### src/rtl/led_frame_receiver.sv
// led_frame_receiver
//
// Receives a serial stream of BCD digit nibbles, most significant digit
// first, and converts each complete frame into both a packed BCD word and
// its binary value. A low strobe on cclr_neg (re)synchronises the receiver.
// After the strobe is released, one settle cycle is skipped. The following
// NUM_DIGITS samples form a frame. Further frames follow back to back until
// the next strobe.
//
// Ports
//   clk_out      sampling clock, all state changes on its rising edge
//   rst          synchronous active-high reset
//   cclr_neg     active-low frame clear / resync strobe
//   num[3:0]     serial digit nibble
//   value[31:0]  binary value of the last good frame
//   bcd[31:0]    packed BCD of the last good frame (bcd[31:28] = first digit)
//   frame_valid  one-cycle pulse when value/bcd update
//   bcd_err      one-cycle pulse when a frame is rejected (digit > 9)
//   synced       high while receiving (state RECV)
//
// NUM_DIGITS is fixed at 8 in this release. The 32-bit outputs and the
// 3-bit position counter assume that value.

module led_frame_receiver #(
  parameter int NUM_DIGITS = 8
) (
  input  logic        clk_out,
  input  logic        rst,
  input  logic        cclr_neg,
  input  logic [3:0]  num,
  output logic [31:0] value,
  output logic [31:0] bcd,
  output logic        frame_valid,
  output logic        bcd_err,
  output logic        synced
);

  typedef enum logic [1:0] {
    UNSYNC = 2'd0,
    SKIP   = 2'd1,
    RECV   = 2'd2
  } state_t;

  localparam logic [2:0] LAST_POS = 3'(NUM_DIGITS - 1);

  state_t      state;
  logic [2:0]  pos;
  logic [31:0] acc;
  logic [31:0] shift_reg;
  logic        err_flag;

  logic [31:0] acc_next;
  logic [31:0] shift_next;
  logic        digit_bad;

  // acc*10 + num built from shifts and adds. The largest legal frame,
  // 99,999,999, fits in 32 bits, so no overflow handling is needed.
  always_comb begin
    acc_next   = (acc << 3) + (acc << 1) + {28'd0, num};
    shift_next = {shift_reg[27:0], num};
    digit_bad  = (num > 4'd9);
  end

  always_ff @(posedge clk_out) begin
    // The two status pulses default low, so each lasts exactly one cycle.
    frame_valid <= 1'b0;
    bcd_err     <= 1'b0;

    if (rst) begin
      state     <= UNSYNC;
      pos       <= 3'd0;
      acc       <= 32'd0;
      shift_reg <= 32'd0;
      err_flag  <= 1'b0;
      value     <= 32'd0;
      bcd       <= 32'd0;
      synced    <= 1'b0;
    end else begin
      case (state)
        UNSYNC: begin
          if (!cclr_neg) begin
            state <= SKIP;
          end
        end

        SKIP: begin
          pos       <= 3'd0;
          acc       <= 32'd0;
          shift_reg <= 32'd0;
          err_flag  <= 1'b0;
          // The first sample after the strobe is the transmitter's
          // settle cycle, so num is not captured on this edge.
          if (cclr_neg) begin
            state  <= RECV;
            synced <= 1'b1;
          end
        end

        RECV: begin
          if (!cclr_neg) begin
            // A resync mid-frame drops the partial frame without any pulse.
            state     <= SKIP;
            synced    <= 1'b0;
            pos       <= 3'd0;
            acc       <= 32'd0;
            shift_reg <= 32'd0;
            err_flag  <= 1'b0;
          end else if (pos == LAST_POS) begin
            // The last digit is checked here as well as the sticky flag,
            // because the flag would only see this digit one edge too late.
            if (!err_flag && !digit_bad) begin
              value       <= acc_next;
              bcd         <= shift_next;
              frame_valid <= 1'b1;
            end else begin
              bcd_err <= 1'b1;
            end
            pos       <= 3'd0;
            acc       <= 32'd0;
            shift_reg <= 32'd0;
            err_flag  <= 1'b0;
          end else begin
            pos       <= pos + 3'd1;
            acc       <= acc_next;
            shift_reg <= shift_next;
            err_flag  <= err_flag | digit_bad;
          end
        end

        default: begin
          state  <= UNSYNC;
          synced <= 1'b0;
        end
      endcase
    end
  end

endmodule

### config.mk
export PLATFORM = asap7
export DESIGN_NAME = led_frame_receiver
export DESIGN_NICKNAME = d
export VERILOG_FILES = /design/src/rtl/led_frame_receiver.sv
export SDC_FILE = /design/constraint.sdc
export NUM_CORES = 1
export LEC_CHECK = 0
export ABC_AREA = 1
export BUFFER_PORTS_ARGS = -buffer_cell BUFx4_ASAP7_75t_R
export CAP_MARGIN = 10
export CORE_MARGIN = 3
export CORE_UTILIZATION = 49
export CORNER = TC
export DETAILED_ROUTE_END_ITERATION = 10
export PLACE_DENSITY = 0.68
export SLEW_MARGIN = 20
export SYNTH_ARGS = -nofsm -noshare
export SYNTH_HDL_FRONTEND = slang
export SYNTH_SLANG_ARGS = --single-unit
export TNS_END_PERCENT = 10
### constraint.sdc
# times in ps, capacitances in fF
create_clock -name clk_out -period 1110 [get_ports clk_out]
set_clock_uncertainty 20 [all_clocks]
set_input_delay 333 -clock clk_out [delete_from_list [all_inputs] [get_ports clk_out]]
set_output_delay 333 -clock clk_out [all_outputs]
set_load 5 [all_outputs]
==> results of run 1 <==
==> layout by cell type (no fill, tap or decap), types with 3 or more instances in the layout <==
cell / Yosys / final
XOR2x2: 64 / 64
INVx2: 4 / 6
XNOR2x2: 15 / 15
NAND2x1: 79 / 79
NAND2x2: 17 / 17
OAI21x1: 71 / 71
INVx1: 180 / 178
NOR3x1: 11 / 11
BUFx4: 0 / 74
OA21x2: 103 / 103
BUFx3: 1 / 5
AO21x1: 37 / 37
OA211x2: 5 / 5
NAND3x1: 3 / 3
DFFHQNx1: 130 / 130
NOR2x2: 10 / 10
AND2x4: 3 / 3
AND2x2: 51 / 51
NOR2x1: 105 / 105
CKINVDCx6p67: 0 / 3
OR2x2: 16 / 16
AND3x1: 7 / 7
AOI21x1: 88 / 88
BUFx10: 0 / 16
CKINVDCx10: 0 / 3
XOR2x1: 11 / 11
AO32x1: 32 / 32
==> cell families after synthesis <==
kind of cell / share of synthesized area, %
AOI/OAI and AO/OA: 27.8
xor gates and xnor gates: 11.2
adders and majority gates: 0.309
buffers and inverters: 9.84
DFF: 28.7
and+or+nand+nor: 22.2
==> where the power goes <==
group / internal [mW] / switching (mW) / total, mW
registers: 0.139 / 0.000565 / 0.140
clock network: 0.0841 / 0.0791 / 0.163
logic: 0.00308 / 0.00726 / 0.0105
total: 0.226 / 0.0869 / 0.313
==> metal layers <==
layer | vias up | GRT usage, % | wire [um]
M7 | - | 0 | 0
M6 | 0 | 0 | 0
M5 | 0 | 1.31 | 57
M4 | 55 | 1.92 | 213
M3 | 361 | 12.5 | 1290
M2 | 4843 | 16.1 | 1190
M1 | 3571 | - | -
==> cell type report <==
class	count	area share, %
multi-input cells	733	55.6
flip-flops and latches	130	25.9
inverters	184	5.57
repair buffers	78	5.40
clock buffers	18	2.60
clock inverters	14	2.57
well taps	118	2.35
==> how the worst max path moves through the flow <==
stage / end / slack [ps]
global placement: acc[26]$_SDFFE_PP0P_ / 355
finish: acc[19]$_SDFFE_PP0P_ / 433
detailed placement: acc[19]$_SDFFE_PP0P_ / 350
global route: acc[19]$_SDFFE_PP0P_ / 414
floorplan: acc[19]$_SDFFE_PP0P_ / 418
CTS: acc[19]$_SDFFE_PP0P_ / 433
==> through the flow <==
step | cell area (um^2) | hold WS (ps) | total power, mW | worst slack, ps
6_report | 146 | 39.7 | 0.313 | 433
5_1_grt | 146 | 43.1 | 0.320 | 414
4_1_cts | 146 | 41.0 | 0.315 | 433
3_5_place_dp | 139 | 46.0 | 0.155 | 350
3_3_place_gp | 139 | 46.4 | 0.155 | 355
2_1_floorplan | 132 | 44.4 | 0.154 | 418
==> worst reg2reg max path, delay by kind of cell (launching register included) <==
family,cells,stage delay (ps)
compound gates,2,64
buf+inv,4,158
flops,1,66
simple gates,3,157
==> results.ini, run 1 <==
[critical_path]
cp_num_cells = 12
timing.critical_path.max_delay_family = compound AO/OA/AOI/OAI gates
critical_path.max_stage_delay_ps = 94
worst_ep_required_time_ps = 1151
arrival_worst_endpoint_ps = 718
path_buf_inv = 2
timing.critical_path.cells = BUFx4 > INVx1 > FAx1 > NAND3x1 > OAI21x1 > OAI21x1 > OAI21x1 > AOI21x1 > OA21x2 > XNOR2x1 > NAND2x1 > AOI21x1
crit_path_max_fo = 5
setup.reg_to_reg.worst_slack_ps = 627
reg2reg_to = value[27]$_SDFFE_PP0P_
worst-r2r-cell-count = 9
reg2reg_from = state[1]$_SDFFE_PP0P_
crit_top_cell = OAI21x1
cp-start-kind = primary input
critical_path.endpoint_type = flip-flop
criticalPathCategory = in2reg
critPathSlowestCell = FAx1
startpoint = num[3]

[cts]
ctsHtreeMaxLevel = 4
ctsResizeCount = 0
cts_tree = built
post-cts-setup-buffers = 0
cts_buffers = 17
cts_root_buffer = BUFx4
clkSinkCount = 130
postCtsHoldBufs = 0
cts_buffer_depth = 2
source_to_sink_clock_delay_at_the_later_pin_of_the_worst_skew_pair_ps = 86
clock_pin_slew_of_the_registers_on_the_worst_case_setup_and_hold_paths_ps = 20

[status]
status = complete, no violations

[global_routing]
grt_pass1_wl_um = 4280
grt_pass1_vias = 7903
gr-total-overflow = 0
grt_start_max_net_pins = 63
grt.total_usage_pct = 6.58

[die]
pin_count = 74
die_area_um2 = 503
die_w_um = 22.4
die_height_um = 22.4
initial_utilization_pct = 50.7
floorplan.rows = 59
coreArea_um2 = 261

[timing]
min_period_over_period_pct = 61.0
grt_setup_unrepaired = no
finalSetupViolCount = 0
worst_slew_pin_slew_ps = 210
drv_slew = 0
setup_total_negative_slack_ps = 0
final_period_minus_worst_setup_slack_ps = 677
hold_viol = 0
slew_headroom_pct = 34.4
fmax_mhz = 1480

[worst_hold_path]
endpoint_worst_hold = bcd[28]$_SDFFE_PP0P_
hold_path.class = reg2reg
worst_hold_path.num_cells = 2
hp-start = shift_reg[24]$_SDFFE_PP0P_

[final_layout]
number_of_inserted_filler_cells_in_the_final_layout = 1374
layout_top_registers = value: 32 flops, acc: 31 flops, bcd: 31 flops
multiInputGateArea_um2 = 81.2
num_antenna_cells = 0
layout.cells.non_filler = 1275
top_register = value
finish.net_count = 1153
largest_register_ff_count = 32
sequential_standard_cell_area_um2 = 37.9
post-route-util_pct = 56.1
final_layout_size_suffix_gt1_share_pct = 34.6
area.growth.synth_to_final_pct = 10.6

[yosys]
mapped_avg_cell_area_um2 = 0.120
synth_flop_cell = DFFHQNx1
ys_seq_elements = 130
sequential_fraction_of_the_synthesis_area_pct = 28.7
synth_top_area_cell = DFFHQNx1
synth.net_count = 1111
synthArstFlopShare_pct = 0
yosys.cell_types.count = 31
yosys_warnings = 1
top_cells_by_area_synth = DFFHQNx1 29%, OA21x2 8.0%, AOI21x1 7.8%, XOR2x2 7.8%, NOR2x1 7.0%
synthDominantCellAreaShare_pct = 28.7
mappedNetlistArea_um2 = 132
synthCells = 1102
synth_top_cells_by_count = 180 x INVx1, 130 x DFFHQNx1, 105 x NOR2x1
synthMostInstantiatedCell = INVx1

[place]
port_buffers = 73
numPlacedInstances = 1243
gpl.final_weighted_congestion = 0.582
hpwl_um = 2100

[detailed_routing]
route.detailed.vias_per_inst = 6.93
detailedRoute.firstPassIterationCount = 4
wl_um = 2750
via_count = 8830
ant_nets = 0
routed_wire_length_per_instance_um = 2.15
first_iter_violations = 164
drt_drc_violations_left = 0

[power]
cellLeakagePower_nw = 152
power_per_cell_area_nw_per_um2 = 2140
worst_ir_drop_vdd_mv = 1.38

[job]
max_cap_violations = 0

(Power assumes the default switching activity.)
==> run 2, diff against run 1 <==
- ABC_AREA: 1 -> 0
- PLACE_DENSITY: 0.68 -> 0.7
- clock period: 1110 -> 620 ps (I/O delays scaled with it)
==> run 2 against run 1 <==
Sequential power rose by 86%; critical path type unchanged; die area grew 0.64%; largest cell class unchanged; flip-flop and latch count did not move; total power rose by 97%.
==> results.ini, run 2 <==
[status]
status = complete, no violations  ; unchanged

[worst_hold_path]
worst_hold_path.num_cells = 1  ; was 2
hp-start = pos[2]$_SDFFE_PP0P_  ; was shift_reg[24]$_SDFFE_PP0P_
hold_path.class = reg2reg  ; unchanged
endpoint_worst_hold = pos[2]$_SDFFE_PP0P_  ; was bcd[28]$_SDFFE_PP0P_

[cts]
cts_buffers = 17  ; unchanged
ctsResizeCount = 0  ; unchanged
cts_root_buffer = BUFx4  ; unchanged
cts_buffer_depth = 2  ; unchanged
source_to_sink_clock_delay_at_the_later_pin_of_the_worst_skew_pair_ps = 86  ; about the same
cts_tree = built  ; unchanged
ctsHtreeMaxLevel = 4  ; unchanged
clock_pin_slew_of_the_registers_on_the_worst_case_setup_and_hold_paths_ps = 17  ; was 20 ps
clkSinkCount = 130  ; unchanged
postCtsHoldBufs = 0  ; unchanged
post-cts-setup-buffers = 0  ; unchanged

[timing]
slew_headroom_pct = 47.5  ; was 34.4%
hold_viol = 0  ; unchanged
worst_slew_pin_slew_ps = 168  ; was 210 ps
setup_total_negative_slack_ps = 0  ; unchanged
min_period_over_period_pct = 92.1
finalSetupViolCount = 0  ; unchanged
drv_slew = 0  ; unchanged
fin_ws_ps = 49.2  ; was 433 ps
grt_setup_unrepaired = no  ; unchanged
final_period_minus_worst_setup_slack_ps = 571
fmax_mhz = 1750

[yosys]
ys_seq_elements = 130  ; unchanged
synth_top_area_cell = DFFHQNx1  ; unchanged
synth.net_count = 1128  ; was 1111
synthMostInstantiatedCell = INVx1  ; unchanged
synthCells = 1119  ; was 1102
synthDominantCellAreaShare_pct = 28.4  ; was 28.7%
synth_top_cells_by_count = 153 x INVx1, 130 x DFFHQNx1, 90 x OA211x2  ; was 180 x INVx1, 130 x DFFHQNx1, 105 x NOR2x1
top_cells_by_area_synth = DFFHQNx1 28%, OA211x2 7.9%, XNOR2x2 6.0%, NAND2x1 5.2%, INVx1 5.0%  ; was DFFHQNx1 29%, OA21x2 8.0%, AOI21x1 7.8%, XOR2x2 7.8%, NOR2x1 7.0%
yosys_warnings = 1  ; unchanged
mappedNetlistArea_um2 = 133  ; was 132 um^2
yosys.cell_types.count = 40  ; was 31
sequential_fraction_of_the_synthesis_area_pct = 28.4  ; was 28.7%
synth_flop_cell = DFFHQNx1  ; unchanged
synthArstFlopShare_pct = 0  ; unchanged
mapped_avg_cell_area_um2 = 0.119  ; was 0.120 um^2

[detailed_routing]
drt_drc_violations_left = 0  ; unchanged
routed_wire_length_per_instance_um = 2.23  ; was 2.15 um
first_iter_violations = 178  ; was 164
detailedRoute.firstPassIterationCount = 4  ; unchanged
via_count = 9798  ; was 8830
wl_um = 2900  ; was 2750 um
ant_nets = 0  ; unchanged
route.detailed.vias_per_inst = 7.55  ; was 6.93

[critical_path]
worst-r2r-cell-count = 13  ; was 9
criticalPathCategory = in2reg  ; unchanged
reg2reg_to = value[24]$_SDFFE_PP0P_  ; was value[27]$_SDFFE_PP0P_
critical_path.endpoint_type = flip-flop  ; unchanged
reg2reg_from = acc[2]$_SDFFE_PP0P_  ; was state[1]$_SDFFE_PP0P_
cp-start-kind = primary input  ; unchanged
setup.reg_to_reg.worst_slack_ps = 80  ; was 627 ps
arrival_worst_endpoint_ps = 616  ; was 718 ps
crit_path_max_fo = 4  ; was 5
worst_ep_required_time_ps = 666  ; was 1151 ps

[final_layout]
finish.net_count = 1174  ; was 1153
multiInputGateArea_um2 = 82.8  ; was 81.2 um^2
layout_top_registers = value: 32 flops, acc: 31 flops, bcd: 31 flops  ; unchanged
final_layout_size_suffix_gt1_share_pct = 40.3  ; was 34.6%
num_antenna_cells = 0  ; unchanged
sequential_standard_cell_area_um2 = 37.9  ; unchanged
number_of_inserted_filler_cells_in_the_final_layout = 1393  ; was 1374
top_register = value  ; unchanged
layout.cells.most_common_list = 151 x INVx1, 130 x DFFHQNx1, 90 x OA211x2  ; was 178 x INVx1, 130 x DFFHQNx1, 105 x NOR2x1
area.growth.synth_to_final_pct = 12.0  ; was 10.6%
layout.cells.most_common = INVx1  ; unchanged
largest_register_ff_count = 32  ; unchanged

[die]
die_area_um2 = 506  ; was 503 um^2
die_height_um = 22.5  ; was 22.4 um
die_w_um = 22.5  ; was 22.4 um
floorplan.rows = 60  ; was 59
initial_utilization_pct = 50.0  ; was 50.7%
pin_count = 74  ; unchanged
coreArea_um2 = 267  ; was 261 um^2

[power]
net-switching-power_uw = 165  ; was 86.9 uW
power.share.combinational_pct = 6.8  ; was 3.3%
power_frac_seq_pct = 42.3  ; was 44.6%
pwr-share-clk_pct = 50.9  ; was 52.1%
worst_ir_drop_vdd_mv = 2.92  ; was 1.38 mV
cell_internal_pwr_uw = 450  ; was 226 uW
proportion_of_total_power_due_to_net_switching_pct = 26.9  ; was 27.8%
power_per_cell_area_nw_per_um2 = 4120  ; was 2140 nW/um^2
cellLeakagePower_nw = 165  ; was 152 nW

[global_routing]
grt_start_max_net_pins = 52  ; was 63
grt.total_usage_pct = 6.75  ; was 6.58%
gr-total-overflow = 0  ; unchanged
grt_pass1_wl_um = 4500  ; was 4280 um
grt_pass1_vias = 8639  ; was 7903

[place]
port_buffers = 73  ; unchanged
gpl.final_weighted_congestion = 0.571  ; was 0.582
hpwl_um = 2100  ; about the same
dp_slack_ps = -31.3  ; was 350 ps

[job]
max_cap_violations = 0  ; unchanged

[run 2: logic make-up (layout without fill, tap and decap cells)]
| logic type | Yosys count | in the layout | synth area share (%) |
|---|---|---|---|
| adder cells (fa/ha/maj) | 21 | 21 | 2.18 |
| flip-flops | 130 | 130 | 28.4 |
| XOR/XNOR | 83 | 83 | 10.0 |
| AO/OA/AOI/OAI | 303 | 303 | 26.2 |
| AND/OR/NAND/NOR | 352 | 352 | 23.7 |
| buffers and inverters | 230 | 289 | 9.46 |
[run 2: metrics by stage]
step                cells  hold WS [ps]  utilization (%)  cell area [um^2]  power [mW]
floorplan            1119          30.6                -               133       0.304
global placement     1264          32.8             52.8               141       0.309
detailed placement   1264          34.4             52.8               141       0.309
CTS                  1296          34.3             55.7               149       0.617
global route         1298          36.8             55.9               149       0.629
finish               1298          33.7             55.9               149       0.616
[run 2: per-layer routing]
metal | vias to the layer above | share of wire (%) | track usage (%) | routed length, um
M1 | 3874 | - | - | -
M4 | 70 | 8.0 | 1.49 | 231
M2 | 5356 | 42 | 16.4 | 1210
M7 | - | 0 | 0 | 0
M5 | 0 | 2.3 | 1.58 | 67
M6 | 0 | 0 | 0 | 0
M3 | 498 | 48 | 13.2 | 1390
[run 2: cell type report]
class / instances / area share [%]
clock buffer: 20 / 3.14
sequential: 130 / 25.4
inverter: 153 / 4.56
multi-input combinational: 759 / 55.5
tap: 120 / 2.34
timing repair buffer: 104 / 7.08
clock inverter: 12 / 2.01
[run 2: worst max-delay path, stage by stage]
cell and delay, ps:
BUFx4 26, INVx8 7, FAx1 51, BUFx3 30, FAx1 31, INVx1 25
OA211x2 35, AO221x1 37, OAI21x1 22, OA211x2 33, OA21x2 24, OA21x2 28
OA21x2 26, AND4x1 30, AO221x1 22
[run 2: power by group through the flow]
stage / sequential, mW / combinational (mW) / clock [mW]
2_1_floorplan: 0.268 / 0.0360 / 0
6_report: 0.260 / 0.0417 / 0.314
5_1_grt: 0.260 / 0.0440 / 0.325
3_5_place_dp: 0.269 / 0.0401 / 0
3_3_place_gp: 0.269 / 0.0399 / 0
4_1_cts: 0.260 / 0.0403 / 0.316
[run 2: worst max-delay path by stage]
stage	to	slack, ps	start
final	value[24]$_SDFFE_PP0P_	49	num[3]
after global routing	acc[28]$_SDFFE_PP0P_	40	num[3]
after CTS	acc[28]$_SDFFE_PP0P_	55	num[3]
after detailed placement	acc[28]$_SDFFE_PP0P_	-31	num[3]
after global placement	acc[28]$_SDFFE_PP0P_	-24	num[3]
after floorplan	acc[28]$_SDFFE_PP0P_	-16	num[3]
==> run 3, diff against run 2 <==
- BUFFER_PORTS_ARGS: -buffer_cell BUFx4_ASAP7_75t_R -> -buffer_cell BUFx2_ASAP7_75t_R
- PLACE_DENSITY: 0.7 -> unset
- PLACE_DENSITY_LB_ADDON: unset -> 0.2
==> run 3 against run 2 <==
Wire length increased by 1.1%; critical endpoint unchanged; flip-flop and latch count unchanged; largest cell class unchanged; critical path depth unchanged; sequential power about the same; cell area decreased by 1.3%; via count decreased by 1.2%; clock power about the same; sequential share of layout area increased by 0.35 points; global-route usage increased by 0.055 points; cell count about the same; die area unchanged.
==> results.ini, run 3 (synthesis gave the netlist of run 2 again) <==
[global_routing]
gr-total-overflow = 0  ; unchanged
grt_pass1_wl_um = 4540  ; was 4500 um
grt_start_max_net_pins = 44  ; was 52
grt.total_usage_pct = 6.80  ; was 6.75%
grt_pass1_vias = 8629  ; was 8639

[cts]
cts_buffer_depth = 2  ; unchanged
ctsHtreeMaxLevel = 4  ; unchanged
source_to_sink_clock_delay_at_the_later_pin_of_the_worst_skew_pair_ps = 87  ; was 86 ps
post-cts-setup-buffers = 0  ; unchanged
cts_root_buffer = BUFx4  ; unchanged
clock_pin_slew_of_the_registers_on_the_worst_case_setup_and_hold_paths_ps = 18  ; was 17 ps
cts_buffers = 17  ; unchanged
postCtsHoldBufs = 0  ; unchanged
clkSinkCount = 130  ; unchanged
ctsResizeCount = 0  ; unchanged
cts_tree = built  ; unchanged

[detailed_routing]
routed_wire_length_per_instance_um = 2.26  ; was 2.23 um
detailedRoute.firstPassIterationCount = 4  ; unchanged
first_iter_violations = 235  ; was 178
route.detailed.vias_per_inst = 7.46  ; was 7.55
drt_drc_violations_left = 0  ; unchanged
detailroute.wirelength.m3_um = 1400  ; was 1390 um
via_count = 9679  ; was 9798
dr_wl_m4_um = 242  ; was 231 um
routedLengthm2_um = 1220  ; was 1210 um
wl_um = 2930  ; was 2900 um
ant_nets = 0  ; unchanged

[final_layout]
area.growth.synth_to_final_pct = 10.5  ; was 12.0%
finish.net_count = 1173  ; was 1174
layout.cells.most_common_list = 151 x INVx1, 130 x DFFHQNx1, 90 x OA211x2  ; unchanged
layout.cells.non_filler = 1297  ; was 1298
final_layout_size_suffix_gt1_share_pct = 40.3  ; about the same
layout_top_registers = value: 32 flops, acc: 31 flops, bcd: 31 flops  ; unchanged
layout.cells.most_common = INVx1  ; unchanged
largest_register_ff_count = 32  ; unchanged
post-route-util_pct = 55.2  ; was 55.9%
top_register = value  ; unchanged
num_antenna_cells = 0  ; unchanged

[timing]
hold-worst-slack_ps = 32.8  ; was 33.7 ps
fin_ws_ps = 58.8  ; was 49.2 ps
fmax_mhz = 1780  ; was 1750 MHz
setup_total_negative_slack_ps = 0  ; unchanged
finalSetupViolCount = 0  ; unchanged
final_period_minus_worst_setup_slack_ps = 561  ; was 571 ps
grt_setup_unrepaired = no  ; unchanged
hold_viol = 0  ; unchanged
slew_headroom_pct = 39.9  ; was 47.5%
min_period_over_period_pct = 90.5  ; was 92.1%
drv_slew = 0  ; unchanged
worst_slew_pin_slew_ps = 192  ; was 168 ps

[status]
status = complete, no violations  ; unchanged

[critical_path]
timing.critical_path.cells = BUFx2 > INVx8 > FAx1 > BUFx3 > FAx1 > INVx1 > OA211x2 > AO221x1 > OAI21x1 > OA211x2 > OA21x2 > OA21x2 > OA21x2 > AND4x1 > AO221x1  ; was BUFx4 > INVx8 > FAx1 > BUFx3 > FAx1 > INVx1 > OA211x2 > AO221x1 > OAI21x1 > OA211x2 > OA21x2 > OA21x2 > OA21x2 > AND4x1 > AO221x1
arrival_worst_endpoint_ps = 607  ; was 616 ps
crit_top_cell = OA21x2  ; unchanged
cp-start-kind = primary input  ; unchanged
crit_path_max_fo = 4  ; unchanged
worst_ep_required_time_ps = 666  ; about the same
critPathSlowestCell = FAx1  ; unchanged
critical_path.endpoint_type = flip-flop  ; unchanged
critical_path.max_stage_delay_ps = 51  ; about the same
criticalPathCategory = in2reg  ; unchanged

[power]
power_per_cell_area_nw_per_um2 = 4170  ; was 4120 nW/um^2
cellLeakagePower_nw = 158  ; was 165 nW
worst_ir_drop_vdd_mv = 2.47  ; was 2.92 mV

[place]
numPlacedInstances = 1265  ; was 1264
dp_slack_ps = -29.0  ; was -31.3 ps
hpwl_um = 2120  ; was 2100 um
gpl.final_weighted_congestion = 0.568  ; was 0.571
port_buffers = 73  ; unchanged

[die]
floorplan.rows = 60  ; unchanged
pin_count = 74  ; unchanged
coreArea_um2 = 267  ; unchanged
die_height_um = 22.5  ; unchanged
die_area_um2 = 506  ; unchanged
initial_utilization_pct = 50.0  ; unchanged
die_w_um = 22.5  ; unchanged

[job]
max_cap_violations = 0  ; unchanged

[worst_hold_path]
hold_path.class = reg2reg  ; unchanged

-- run 3: changes by cell type in the layout (fill, tap and decap cells not counted), sizes merged --
cell	change
BUF	-1
CKINVDC	+2
INV	-2
-- run 3: metal layers --
metal / vias up / global-route usage (%) / share of wire (%)
M1: 3872 / - / -
M2: 5294 / 16.3 / 42
M3: 446 / 13.4 / 48
M4: 67 / 1.68 / 8.3
M5: 0 / 1.49 / 2.2
M6: 0 / 0 / 0
M7: - / 0 / 0
-- run 3: path summary, 6_finish.rpt --
kind | from | end | slack, ps | depth (start not counted)
setup / recovery | num[3] | value[24]$_SDFFE_PP0P_ | 59 | 15
setup reg to reg | acc[2]$_SDFFE_PP0P_ | value[24]$_SDFFE_PP0P_ | 91 | 13
hold reg to reg | pos[2]$_SDFFE_PP0P_ | pos[2]$_SDFFE_PP0P_ | 33 | 1
hold / removal | pos[2]$_SDFFE_PP0P_ | pos[2]$_SDFFE_PP0P_ | 33 | 1
-- run 3: power breakdown --
part | switching [mW] | internal [mW] | total (mW)
Clock | 0.137 | 0.178 | 0.315
Sequential | 0.00511 | 0.255 | 0.260
Combinational | 0.0238 | 0.0158 | 0.0397
-- run 3: stage by stage --
| step | power (mW) | area (um^2) |
|---|---|---|
| after global placement | 0.309 | 139 |
| after global routing | 0.627 | 147 |
| after floorplan | 0.304 | 133 |
| after CTS | 0.617 | 147 |
| final | 0.615 | 147 |
| after detailed placement | 0.309 | 139 |
-- run 3: final cells by class --
class / instances / area (um^2)
flip-flops and latches: 130 / 37.9
fillers: 1461 / 120
well taps: 120 / 3.50
inverters: 153 / 6.81
clock inverters: 12 / 3.38
multi-input cells: 759 / 82.8
repair buffers: 103 / 8.18
clock buffers: 20 / 4.68
-- run 3: worst max-delay path, delay by kind of cell --
family                     cells  cell delay (ps)
AOI/OAI and AO/OA              8              226
buffers and inverters          4               85
adders and majority gates      2               78
and+or+nand+nor                1               31
